===== config.mk =====
export PLATFORM = ihp-sg13g2
export DESIGN_NAME = rob_commit_unit_flat
export DESIGN_NICKNAME = d
export VERILOG_FILES = /design/src/rtl/rob_commit_if.sv /design/src/rtl/rob_commit_unit.sv /design/src/flat_wrapper.sv
export SDC_FILE = /design/constraint.sdc
export NUM_CORES = 1
export LEC_CHECK = 0
export BUFFER_PORTS_ARGS = -buffer_cell sg13g2_buf_2
export CAP_MARGIN = 20
export CORE_AREA = 18 18 302 305
export DETAILED_ROUTE_END_ITERATION = 16
export DIE_AREA = 0 0 320 323
export GPL_ROUTABILITY_DRIVEN = 0
export HOLD_SLACK_MARGIN = 0.03
export SYNTH_ARGS = -nofsm -noshare
export SYNTH_HDL_FRONTEND = slang
export SYNTH_SLANG_ARGS = --single-unit

===== constraint.sdc =====
create_clock -name clk1 -period 5 [get_ports clk1]
set_input_delay 0.5 -clock clk1 [delete_from_list [all_inputs] [get_ports clk1]]
set_output_delay 0.5 -clock clk1 [all_outputs]
set_load 0.005 [all_outputs]

===== src/rtl/rob_commit_if.sv =====
// Issue, writeback and retire signals of the reorder buffer, bundled for port connection.
// The master side drives allocation and writeback. The slave side is the ROB itself.
interface rob_commit_if #(
    parameter int DEPTH = 8,
    parameter int DW    = 16,
    parameter int NWB   = 4,
    parameter int IW    = $clog2(DEPTH)
);
    logic              alloc_valid;
    logic [3:0]        alloc_rd;
    logic [3:0]        alloc_func;
    logic              alloc_ready;
    logic [IW-1:0]     alloc_idx;
    logic [NWB-1:0]    wb_valid;
    logic [NWB*IW-1:0] wb_rob;
    logic [NWB*DW-1:0] wb_data;
    logic              commit_valid;
    logic              commit_we;
    logic [3:0]        commit_rd;
    logic [DW-1:0]     commit_data;
    logic [IW-1:0]     commit_rob;
    logic              wb_err;
    logic [IW:0]       count;

    modport master (
        output alloc_valid, alloc_rd, alloc_func, wb_valid, wb_rob, wb_data,
        input  alloc_ready, alloc_idx, commit_valid, commit_we, commit_rd,
               commit_data, commit_rob, wb_err, count
    );

    modport slave (
        input  alloc_valid, alloc_rd, alloc_func, wb_valid, wb_rob, wb_data,
        output alloc_ready, alloc_idx, commit_valid, commit_we, commit_rd,
               commit_data, commit_rob, wb_err, count
    );
endinterface


===== src/rtl/rob_commit_unit.sv =====
// Reorder buffer for the add/mul execution units. It allocates entries in program order,
// captures results from the writeback ports, and retires at most one entry per cycle, in order.
module rob_commit_unit #(
    parameter int DEPTH = 8,
    parameter int DW    = 16,
    parameter int NWB   = 4,
    parameter int IW    = $clog2(DEPTH)
) (
    input logic         clk1,
    input logic         rst,
    rob_commit_if.slave bus
);
    localparam logic [IW:0] FULL = (IW+1)'(DEPTH);

    logic [DEPTH-1:0] busy_q;
    logic [DEPTH-1:0] done_q;
    logic [3:0]       func_q [DEPTH];
    logic [3:0]       rd_q   [DEPTH];
    logic [DW-1:0]    data_q [DEPTH];
    logic [IW-1:0]    head_q;
    logic [IW-1:0]    tail_q;
    logic [IW:0]      count_q;

    logic             commit_valid_q;
    logic             commit_we_q;
    logic [3:0]       commit_rd_q;
    logic [DW-1:0]    commit_data_q;
    logic [IW-1:0]    commit_rob_q;
    logic             wb_err_q;

    logic             alloc_ready;
    logic             alloc_fire;
    logic             commit_fire;
    logic [IW-1:0]    wb_idx [NWB];
    logic [NWB-1:0]   wb_ok;
    logic             wb_bad;

    assign alloc_ready = (count_q < FULL);
    assign alloc_fire  = bus.alloc_valid && alloc_ready;
    assign commit_fire = busy_q[head_q] && done_q[head_q];

    // Each port is legal only if it targets a busy, undone entry that no lower port
    // already claimed this cycle. All checks use the state before the edge.
    always_comb begin
        wb_idx = '{default: '0};
        wb_ok  = '0;
        wb_bad = 1'b0;
        for (int i = 0; i < NWB; i++) begin
            wb_idx[i] = bus.wb_rob[i*IW +: IW];
            wb_ok[i]  = bus.wb_valid[i] && busy_q[wb_idx[i]] && !done_q[wb_idx[i]];
            for (int j = 0; j < i; j++) begin
                if (bus.wb_valid[j] && (wb_idx[j] == wb_idx[i])) begin
                    wb_ok[i] = 1'b0;
                end
            end
            if (bus.wb_valid[i] && !wb_ok[i]) begin
                wb_bad = 1'b1;
            end
        end
    end

    always_ff @(posedge clk1) begin
        if (rst) begin
            busy_q         <= '0;
            done_q         <= '0;
            head_q         <= '0;
            tail_q         <= '0;
            count_q        <= '0;
            commit_valid_q <= 1'b0;
            commit_we_q    <= 1'b0;
            commit_rd_q    <= '0;
            commit_data_q  <= '0;
            commit_rob_q   <= '0;
            wb_err_q       <= 1'b0;
            for (int k = 0; k < DEPTH; k++) begin
                func_q[k] <= '0;
                rd_q[k]   <= '0;
                data_q[k] <= '0;
            end
        end else begin
            wb_err_q       <= wb_bad;
            commit_valid_q <= commit_fire;
            if (commit_fire) begin
                // Func codes 0..3 (add/sub/mul/div) are the only ones that write a register.
                commit_we_q    <= (func_q[head_q] <= 4'd3);
                commit_rd_q    <= rd_q[head_q];
                commit_data_q  <= data_q[head_q];
                commit_rob_q   <= head_q;
                busy_q[head_q] <= 1'b0;
                done_q[head_q] <= 1'b0;
                head_q         <= head_q + 1'b1;
            end
            for (int i = 0; i < NWB; i++) begin
                if (wb_ok[i]) begin
                    done_q[wb_idx[i]] <= 1'b1;
                    data_q[wb_idx[i]] <= bus.wb_data[i*DW +: DW];
                end
            end
            // The tail entry is never busy when allocation fires, so no writeback can hit it here.
            if (alloc_fire) begin
                busy_q[tail_q] <= 1'b1;
                done_q[tail_q] <= 1'b0;
                func_q[tail_q] <= bus.alloc_func;
                rd_q[tail_q]   <= bus.alloc_rd;
                data_q[tail_q] <= '0;
                tail_q         <= tail_q + 1'b1;
            end
            count_q <= count_q + {{IW{1'b0}}, alloc_fire} - {{IW{1'b0}}, commit_fire};
        end
    end

    assign bus.alloc_ready  = alloc_ready;
    assign bus.alloc_idx    = tail_q;
    assign bus.commit_valid = commit_valid_q;
    assign bus.commit_we    = commit_we_q;
    assign bus.commit_rd    = commit_rd_q;
    assign bus.commit_data  = commit_data_q;
    assign bus.commit_rob   = commit_rob_q;
    assign bus.wb_err       = wb_err_q;
    assign bus.count        = count_q;
endmodule

===== src/flat_wrapper.sv =====
// flat-port wrapper written by rule: the top's interface ports become plain ports
module rob_commit_unit_flat 
#(
    parameter int DEPTH = 8,
    parameter int DW    = 16,
    parameter int NWB   = 4,
    parameter int IW    = $clog2(DEPTH)
)
  (clk1, rst, bus_alloc_valid, bus_alloc_rd, bus_alloc_func, bus_wb_valid, bus_wb_rob, bus_wb_data, bus_alloc_ready, bus_alloc_idx, bus_commit_valid, bus_commit_we, bus_commit_rd, bus_commit_data, bus_commit_rob, bus_wb_err, bus_count);
  rob_commit_if #(.DEPTH(DEPTH), .DW(DW), .NWB(NWB), .IW(IW)) bus_i ();
  input logic clk1;
  input logic rst;
  input wire logic [$bits(bus_i.alloc_valid)-1:0] bus_alloc_valid;
  input wire logic [$bits(bus_i.alloc_rd)-1:0] bus_alloc_rd;
  input wire logic [$bits(bus_i.alloc_func)-1:0] bus_alloc_func;
  input wire logic [$bits(bus_i.wb_valid)-1:0] bus_wb_valid;
  input wire logic [$bits(bus_i.wb_rob)-1:0] bus_wb_rob;
  input wire logic [$bits(bus_i.wb_data)-1:0] bus_wb_data;
  output wire logic [$bits(bus_i.alloc_ready)-1:0] bus_alloc_ready;
  output wire logic [$bits(bus_i.alloc_idx)-1:0] bus_alloc_idx;
  output wire logic [$bits(bus_i.commit_valid)-1:0] bus_commit_valid;
  output wire logic [$bits(bus_i.commit_we)-1:0] bus_commit_we;
  output wire logic [$bits(bus_i.commit_rd)-1:0] bus_commit_rd;
  output wire logic [$bits(bus_i.commit_data)-1:0] bus_commit_data;
  output wire logic [$bits(bus_i.commit_rob)-1:0] bus_commit_rob;
  output wire logic [$bits(bus_i.wb_err)-1:0] bus_wb_err;
  output wire logic [$bits(bus_i.count)-1:0] bus_count;
  assign bus_i.alloc_valid = bus_alloc_valid;
  assign bus_i.alloc_rd = bus_alloc_rd;
  assign bus_i.alloc_func = bus_alloc_func;
  assign bus_i.wb_valid = bus_wb_valid;
  assign bus_i.wb_rob = bus_wb_rob;
  assign bus_i.wb_data = bus_wb_data;
  assign bus_alloc_ready = bus_i.alloc_ready;
  assign bus_alloc_idx = bus_i.alloc_idx;
  assign bus_commit_valid = bus_i.commit_valid;
  assign bus_commit_we = bus_i.commit_we;
  assign bus_commit_rd = bus_i.commit_rd;
  assign bus_commit_data = bus_i.commit_data;
  assign bus_commit_rob = bus_i.commit_rob;
  assign bus_wb_err = bus_i.wb_err;
  assign bus_count = bus_i.count;
  rob_commit_unit #(.DEPTH(DEPTH), .DW(DW), .NWB(NWB), .IW(IW)) u_core (.clk1(clk1), .rst(rst), .bus(bus_i));
endmodule

; After elaboration in Yosys (flattened, before gate mapping)
; Memories as Yosys holds them, arrays and structs flattened. A register that Yosys moved wholly into a read port is not among the register bits.
; Index checks and enable logic that the tools add are counted.
[op_classes]
add_sub_neg = 4
n_lt_le_gt_ge = 14
eq_ne = 6
muxes = 96
n_bitwise = 10
n_reduce_logical = 41
[op_table]
columns = op, n
row1 = 2-to-1 mux 8 bit, 14
row2 = 2-to-1 mux 16 bit, 5
row3 = OR reduction 16 bit, 5
row4 = 2-to-1 mux 1 bit, 50
row5 = bitwise OR 8 bit, 5
row6 = binary-select mux 1 bit (select 3 bit), 10
row7 = 2-to-1 mux 3 bit, 9
row8 = logical AND 1 bit, 26
row9 = bitwise AND 8 bit, 3
row10 = "< comparator 3 x 4 -> 1 bit, second input constant", 6
row11 = demux 1 bit (select 3 bit), 6
row12 = equality test 3 bit, 6
row13 = "greater-or-equal comparator 3 x 1 -> 1 bit, second input constant", 6
row14 = inverter 8 bit, 2
row15 = zero test 1 bit, 8
row16 = 2-to-1 mux 4 bit, 2
row17 = OR reduction 4 bit, 2
row18 = "adder 3 x 1 -> 3 bit, second input constant", 2
row19 = adder 4 x 1 -> 4 bit, 1
row20 = "<= comparator 4 x 2 -> 1 bit, second input constant", 1
row21 = "< comparator 4 bit, second input constant", 1
row22 = subtractor 4 x 1 -> 4 bit, 1
[word_totals]
register_bits = 32
ramBits = 192
inputBits = 91
wordCells = 183
memories = 3
[memory_table]
columns = memory, words, width, read_ports, rd_clocked_by_memory_dff, wr, line
row1 = u_core.data_q, 8, 16, 1, 1, 8, rob_commit_unit.sv:19  ; logic [DW-1:0] data_q [DEPTH];
row2 = u_core.func_q, 8, 4, 1, 1, 8, rob_commit_unit.sv:17  ; logic [3:0] func_q [DEPTH];
row3 = u_core.rd_q, 8, 4, 1, 1, 8, rob_commit_unit.sv:18  ; logic [3:0] rd_q [DEPTH];

; Longest topological paths before layout
; Gate-level depths: netlist (run 1).
[logic_depth]
ltp_word = 22
mapped_depth = 14
depth_no_buf = 7

; Worst setup path after synthesis (run 1)
; Ideal clock, no wire load.
[synth_path]
path_kind = in2reg
from = input port bus_wb_rob[4]
to = memory u_core.data_q[3][10]
t_arrival_ns = 1.806
required_time_ns = 4.872
slack_ns = 3.067
path_stages = 12
path_cell_list = buf_16 mux2_1 a221oi_1 buf_4 nand2_2 buf_8 buf_16 nor4_2 buf_8 a221oi_1 and3_1 nor3_2
[synth_rtl]
columns = element, line
row1 = "start, declared", flat_wrapper.sv:17  ; input wire logic [$bits(bus_i.wb_rob)-1:0] bus_wb_rob;
row2 = "end, declared", rob_commit_unit.sv:19

; Worst setup path in the final report (run 1)
[layout_path]
from = register u_core.head_q[0]
to = register u_core.commit_data_q[4] (netlist: u_core.bus.commit_data[4]) (read register of u_core.data_q)
[layout_between]
elab_chain_cells = 3
word_cells_on_any_way = 5
cone_classes = mux: 4 / reduce/logical: 1
[layout_rtl]
columns = element, line
row1 = "start, declared", rob_commit_unit.sv:20  ; logic [IW-1:0] head_q;
row2 = "start signal, assigned", rob_commit_unit.sv:91  ; head_q <= head_q + 1'b1;
row3 = binary-select mux 1 bit (select 3 bit), rob_commit_unit.sv:40  ; assign commit_fire = busy_q[head_q] && done_q[head_q];
row4 = 2-to-1 mux 1 bit (implied by the code), rob_commit_unit.sv:40
row5 = logical AND 1 bit, rob_commit_unit.sv:40
row6 = "end, declared", rob_commit_unit.sv:27  ; logic [DW-1:0] commit_data_q;
; Parallel ways exist; a longest one is shown, timed or not. The select of a mux whose other input is x is not followed.
; A chain may end at the register's enable or synchronous reset.

==> qor.csv, run 1 <==
metric,value,unit
clk_pin_slew,0.02,ns
path_max_fanout,8,
rr_worst_depth,14,
vdd_ir_drop_max,3.50,mV
drt-total-wl,82.7,mm
grt_util_all_layers,10.3,%
grt_max_degree,9,
clk_latency,0.27,ns
start_util,37.7,%
routed_via_density,6.90,
antenna_found_initial,0,
hold_viol,0,
whs_endpoint,u_core.bus.commit_rob[2]$_SDFFE_PP0P_,
r2r_start,u_core.head_q[0]$_SDFFE_PP0P_,
worstPathCellList,buf_1 > buf_1 > inv_1 > nand3_1 > nand3_1 > nand2_1 > buf_1 > buf_1 > buf_1 > buf_1 > buf_1 > nand3_1 > o21ai_1 > nor2_1,
antenna_left,0,
io_pins,125,
yosys_most_used_dff,dfrbpq_1,
syn_area,0.0303,mm2
syn_avg_cell_area,15.0,um2
core_area,0.0804,mm2
dp_hpwl,67.0,mm
crit_slowest_cell,nand3_1,
worst_pin_slew,0.900,ns
hp-class,reg -> reg,
port-buffer-count,122,
max_stage_delay,0.33,ns
grt_pass1_wl,122,mm
finalCriticalPeriod,2.93,ns
pwr_density_cell,149,mW/mm2
crit_top_cell,buf_1,
holdCritStartpoint,u_core.bus.commit_rob[2]$_SDFFE_PP0P_,
cts_made_buffers,38,
max-cap-violations,0,
vias,16000,
avgRoutedWirePerCell,35.8,um
dieArea,0.103,mm2
endpoint_kind,flip-flop,
first_iter_violations,1536,
area_growth,8.84,%
outcome,"finished, final reports clean",
final.setup.tns,0,ns
slew_headroom,64.1,%
p_leak,3110,nW
multi_input_area,0.0152,mm2
reg2reg_to,u_core.bus.commit_data[4]$_SDFFE_PP0P_,
rows,75,
grt_pass1_vias,15800,
stdcell_area,0.0330,mm2
insertedDiodeCount,0,
setup_viol,0,
placed_area,0.0311,mm2
r2r_slack,2.07,ns
yosys_warnings,1,
remaining_drc_errors,0,
drive_above_1_share,9.17,%
synthCells,2020,
taps,0,
yosys_register_bits,231,
hold_depth,2,
report.final.slew_viol_count,0,
max_freq,341,MHz
rsz0062_at_grt,no,
cp.required,5.14,ns
nets,2402,
cts_hold_buf,0,
post-route-period-util,58.6,%
tritoncts,built,
h-tree-depth,3,
cts_setup_buffers,0,
crit_type,reg -> reg,
ctsResizeCount,0,
seqCellArea,0.0113,mm2
drv_fanout,0,
crit_arrival,3.07,ns
cts_sinks,231,
ctsLongestPathBuffers,3,
overflow,0,
clock_skew,0.0106,ns
cts_root_buf,buf_16,
crit_start,u_core.head_q[0]$_SDFFE_PP0P_,
ys_seq_area_share,37.4,%
die_h,323,um
drtPass1Iterations,5,
ys_types,37,
fillCellCount,5054,
die_x,320,um
start_kind,flip-flop,
==> metrics by stage <==
step	utilization, %	power, mW	setup WS (ns)	instances	hold WS, ns
finish	41.0	4.90	2.07	2313	0.292
global route	41.0	5.03	1.77	2313	0.313
global placement	38.7	3.10	2.01	2271	0.287
CTS	41.0	4.89	2.07	2313	0.296
detailed placement	38.7	3.11	1.96	2271	0.288
floorplan	-	3.01	3.07	2250	0.278
==> cells in the final DEF (no fill, tap or decap), types with 72 or more instances in the layout <==
| cell type | netlist | final |
|---|---|---|
| a21oi_1 | 87 | 87 |
| a22oi_1 | 180 | 180 |
| buf_1 | 103 | 195 |
| buf_2 | 96 | 122 |
| dfrbpq_1 | 231 | 231 |
| inv_1 | 77 | 78 |
| nand2_1 | 165 | 165 |
| nand3_1 | 81 | 81 |
| nor2_1 | 195 | 195 |
| nor2b_1 | 86 | 86 |
| nor3_1 | 72 | 72 |
| o21ai_1 | 81 | 81 |
| tiehi | 1 | 231 |
==> per-layer routing <==
metal	wire (um)	vias up	track usage (%)
Metal4	5480	30	0.666
Metal3	40000	818	17.8
Metal1	-	7674	-
Metal5	269	-	0
Metal2	36900	7433	23.4
==> where the power goes <==
| group | switching [mW] | internal, mW | total, mW |
|---|---|---|---|
| Clock | 0.599 | 1.19 | 1.80 |
| Sequential | 0.0510 | 2.63 | 2.68 |
| Combinational | 0.269 | 0.159 | 0.428 |
==> registers in the layout, summed over array words and instances, names as in the netlist, named ones only <==
register,count
u_core.rd_q,32
u_core.busy_q,8
u_core.bus.wb_err,1
u_core.bus.commit_valid,1
u_core.bus.commit_rd,4
u_core.bus.commit_data,16
u_core.func_q,16
u_core.bus.commit_we,1
u_core.bus.count,4
u_core.head_q,3
u_core.bus.commit_rob,3
u_core.done_q,8
u_core.data_q,128
u_core.bus.alloc_idx,3
==> synthesized netlist by cell type, drive strengths merged, types with 17 or more instances <==
cell type | n | area [um2]
a21o | 33 | 419
a21oi | 87 | 789
a221oi | 61 | 885
a22oi | 180 | 1950
and2 | 33 | 299
and3 | 66 | 838
and4 | 31 | 450
buf | 296 | 3380
dfrbpq | 231 | 11300
inv | 78 | 426
mux2 | 47 | 853
mux4 | 26 | 991
nand2 | 167 | 1220
nand2b | 17 | 154
nand3 | 81 | 735
nand4 | 32 | 348
nor2 | 196 | 1430
nor2b | 96 | 907
nor3 | 104 | 1180
nor4 | 25 | 305
o21ai | 81 | 735
xnor2 | 24 | 348
==> layout make-up <==
class | instances | area share [%]
multi-input cells | 1414 | 46.0
flip-flops and latches | 231 | 34.3
clock inverters | 1 | 0.0165
tie cells | 231 | 5.08
repair buffers | 317 | 7.65
inverters | 78 | 1.29
clock buffers | 41 | 5.64
==> cells by family (layout without fill, tap and decap cells) <==
group           count (synthesis)  in the layout  share of synthesized area (%)
buf+inv                       374            437                           12.6
other cells                     1            231                         0.0240
mux                            73             73                           6.09
simple gates                  875            875                           27.0
xor+xnor                       24             24                           1.15
compound gates                442            442                           15.8
flops                         231            231                           37.4
==> worst max-delay path by stage <==
stage / to / depth (start not counted)
after floorplan: u_core.data_q[3][10]$_SDFFE_PP0P_ / 12
after global placement: u_core.data_q[6][4]$_SDFFE_PP0P_ / 12
after detailed placement: u_core.data_q[6][3]$_SDFFE_PP0P_ / 12
after CTS: u_core.bus.commit_data[4]$_SDFFE_PP0P_ / 14
after global routing: u_core.bus.commit_data[1]$_SDFFE_PP0P_ / 14
final: u_core.bus.commit_data[4]$_SDFFE_PP0P_ / 14
==> critical path: cells and delay by family (launching register included) <==
family | cells | cell delay (ns)
simple gates | 5 | 0.82
compound gates | 1 | 0.06
buf+inv | 8 | 1.69
flops | 1 | 0.23
(Power assumes the default switching activity.)
==> run 2, diff against run 1 <==
==> constraint.sdc (replaced) <==
create_clock -name clk1 -period 2.7 [get_ports clk1]
set_input_delay 0.27 -clock clk1 [delete_from_list [all_inputs] [get_ports clk1]]
set_output_delay 0.27 -clock clk1 [all_outputs]
set_load 0.005 [all_outputs]
==> qor.csv, run 2 (synthesis results as in run 1) <==
metric,value,unit,change
dp_slack,0.200,ns,-1.76 ns
start_util,37.7,%,unchanged
tritoncts,built,,
rsz0062_at_grt,no,,
metal3_usage,18.4,%,+0.56 points
grt_pass1_wl,123,mm,+1.2%
die_x,320,um,unchanged
max_freq,436,MHz,
report.final.slew_viol_count,0,,unchanged
fin_ws,0.404,ns,-1.67 ns
p_leak,3090,nW,-0.46%
grt_pass1_vias,16000,,+1.3%
remaining_drc_errors,0,,unchanged
pwr_density_cell,272,mW/mm2,+83%
first_iter_violations,1432,,-6.8%
core_area,0.0804,mm2,unchanged
setup_viol,0,,unchanged
cts_setup_buffers,0,,unchanged
worst_pin_slew,0.621,ns,-0.279 ns
ctsResizeCount,0,,unchanged
antenna_found_initial,0,,unchanged
placed_area,0.0315,mm2,+1.2%
grt_use_metal2,23.0,%,-0.42 points
cts_root_buf,buf_16,,
drive_above_1_share,9.45,%,+0.29 points
overflow,0,,unchanged
antenna_left,0,,unchanged
cp.required,2.83,ns,-2.31 ns
grt_max_degree,9,,unchanged
finalPower,9.08,mW,+85%
crit_type,in -> reg,,
hold_viol,0,,unchanged
crit_arrival,2.42,ns,-0.65 ns
drtPass1Iterations,5,,unchanged
dp_hpwl,68.8,mm,+2.7%
final_cell_mix,"dfrbpq_1, tiehi, buf_1",,
cts_hold_buf,0,,unchanged
die_h,323,um,unchanged
outcome,"finished, final reports clean",,
io_pins,125,,unchanged
max-cap-violations,0,,unchanged
h-tree-depth,3,,unchanged
largestRegisters,"u_core.data_q (128), u_core.rd_q (32)",,
cts_made_buffers,38,,unchanged
endpoint_kind,flip-flop,,
post-route-period-util,85.0,%,
avgRoutedWirePerCell,35.6,um,-0.44%
ctsLongestPathBuffers,3,,unchanged
cts_sinks,231,,unchanged
r2r_slack,0.44,ns,-1.63 ns
drt-total-wl,84.0,mm,+1.5%
vias,16100,,+0.78%
vdd_ir_drop_max,11.7,mV,+230%
finalCriticalPeriod,2.30,ns,
area_growth,10.0,%,
final_cells,2359,,+2.0%
clk_pin_slew,0.02,ns,about the same
use_metal4,0.929,%,+0.26 points
largest_reg_flops,128,,unchanged
routed_via_density,6.82,,-1.2%
taps,0,,unchanged
final.setup.tns,0,ns,unchanged
nets,2448,,+1.9%
rows,75,,unchanged
top_usage_layer,Metal2,,
slew_headroom,75.2,%,+11 points
drv_fanout,0,,unchanged
start_kind,input port,,
regMostFlops,u_core.data_q,,
dp.cells,2317,,+2.0%
dieArea,0.103,mm2,unchanged
hp-class,in -> reg,,
clk_latency,0.26,ns,about the same
stdcell_area,0.0333,mm2,+1.1%
insertedDiodeCount,0,,unchanged
grt_util_all_layers,10.5,%,+0.13 points
clock_skew,0.00513,ns,-0.00552 ns
path_max_fanout,8,,unchanged
port-buffer-count,122,,unchanged
## run 2: metal layers
metal | part of all wire [%] | wire, um | vias to the layer above
Metal1 | - | - | 7777
Metal5 | 0.49 | 409 | -
Metal2 | 44 | 36600 | 7453
Metal4 | 7.2 | 6020 | 39
Metal3 | 49 | 41000 | 811
## run 2: final cells by class
cell class | count | area (um2)
inverter | 78 | 426
fill | 4997 | 47100
multi-input combinational | 1414 | 15200
sequential | 231 | 11300
timing repair buffer | 363 | 2890
clock inverter | 1 | 5.44
tie | 231 | 1680
clock buffer | 41 | 1860
## run 2: power breakdown
| group | switching (mW) | internal (mW) | total (mW) |
|---|---|---|---|
| Sequential | 0.0936 | 4.86 | 4.95 |
| Combinational | 0.510 | 0.302 | 0.812 |
| Clock | 1.10 | 2.21 | 3.32 |
## run 2: critical path, cell delays in order
cell,delay [ns]
buf_2,0.10
buf_1,0.18
mux2_1,0.22
a22oi_1,0.12
a22oi_1,0.22
buf_1,0.23
nor3_2,0.25
or4_1,0.29
buf_2,0.20
buf_1,0.19
nor2_1,0.09
nor3_2,0.07
## run 2: metrics by stage
| stage | hold slack [ns] | utilization [%] |
|---|---|---|
| 2_1_floorplan | 0.278 | - |
| 3_3_place_gp | 0.287 | 39.1 |
| 3_5_place_dp | 0.292 | 39.1 |
| 4_1_cts | 0.226 | 41.5 |
| 5_1_grt | 0.240 | 41.5 |
| 6_report | 0.271 | 41.5 |
## run 2: final timing paths
kind                              startpoint                          endpoint  depth (start not counted)
max                            bus_wb_rob[3]  u_core.data_q[7][7]$_SDFFE_PP0P_                         12
min                          bus_alloc_rd[0]   u_core.rd_q[7][0]$_SDFFCE_PN0P_                          3
max reg2reg      u_core.done_q[4]$_SDFF_PP0_  u_core.data_q[7][7]$_SDFFE_PP0P_                         10
min reg2reg  u_core.rd_q[2][0]$_SDFFCE_PN0P_   u_core.rd_q[2][0]$_SDFFCE_PN0P_                          2
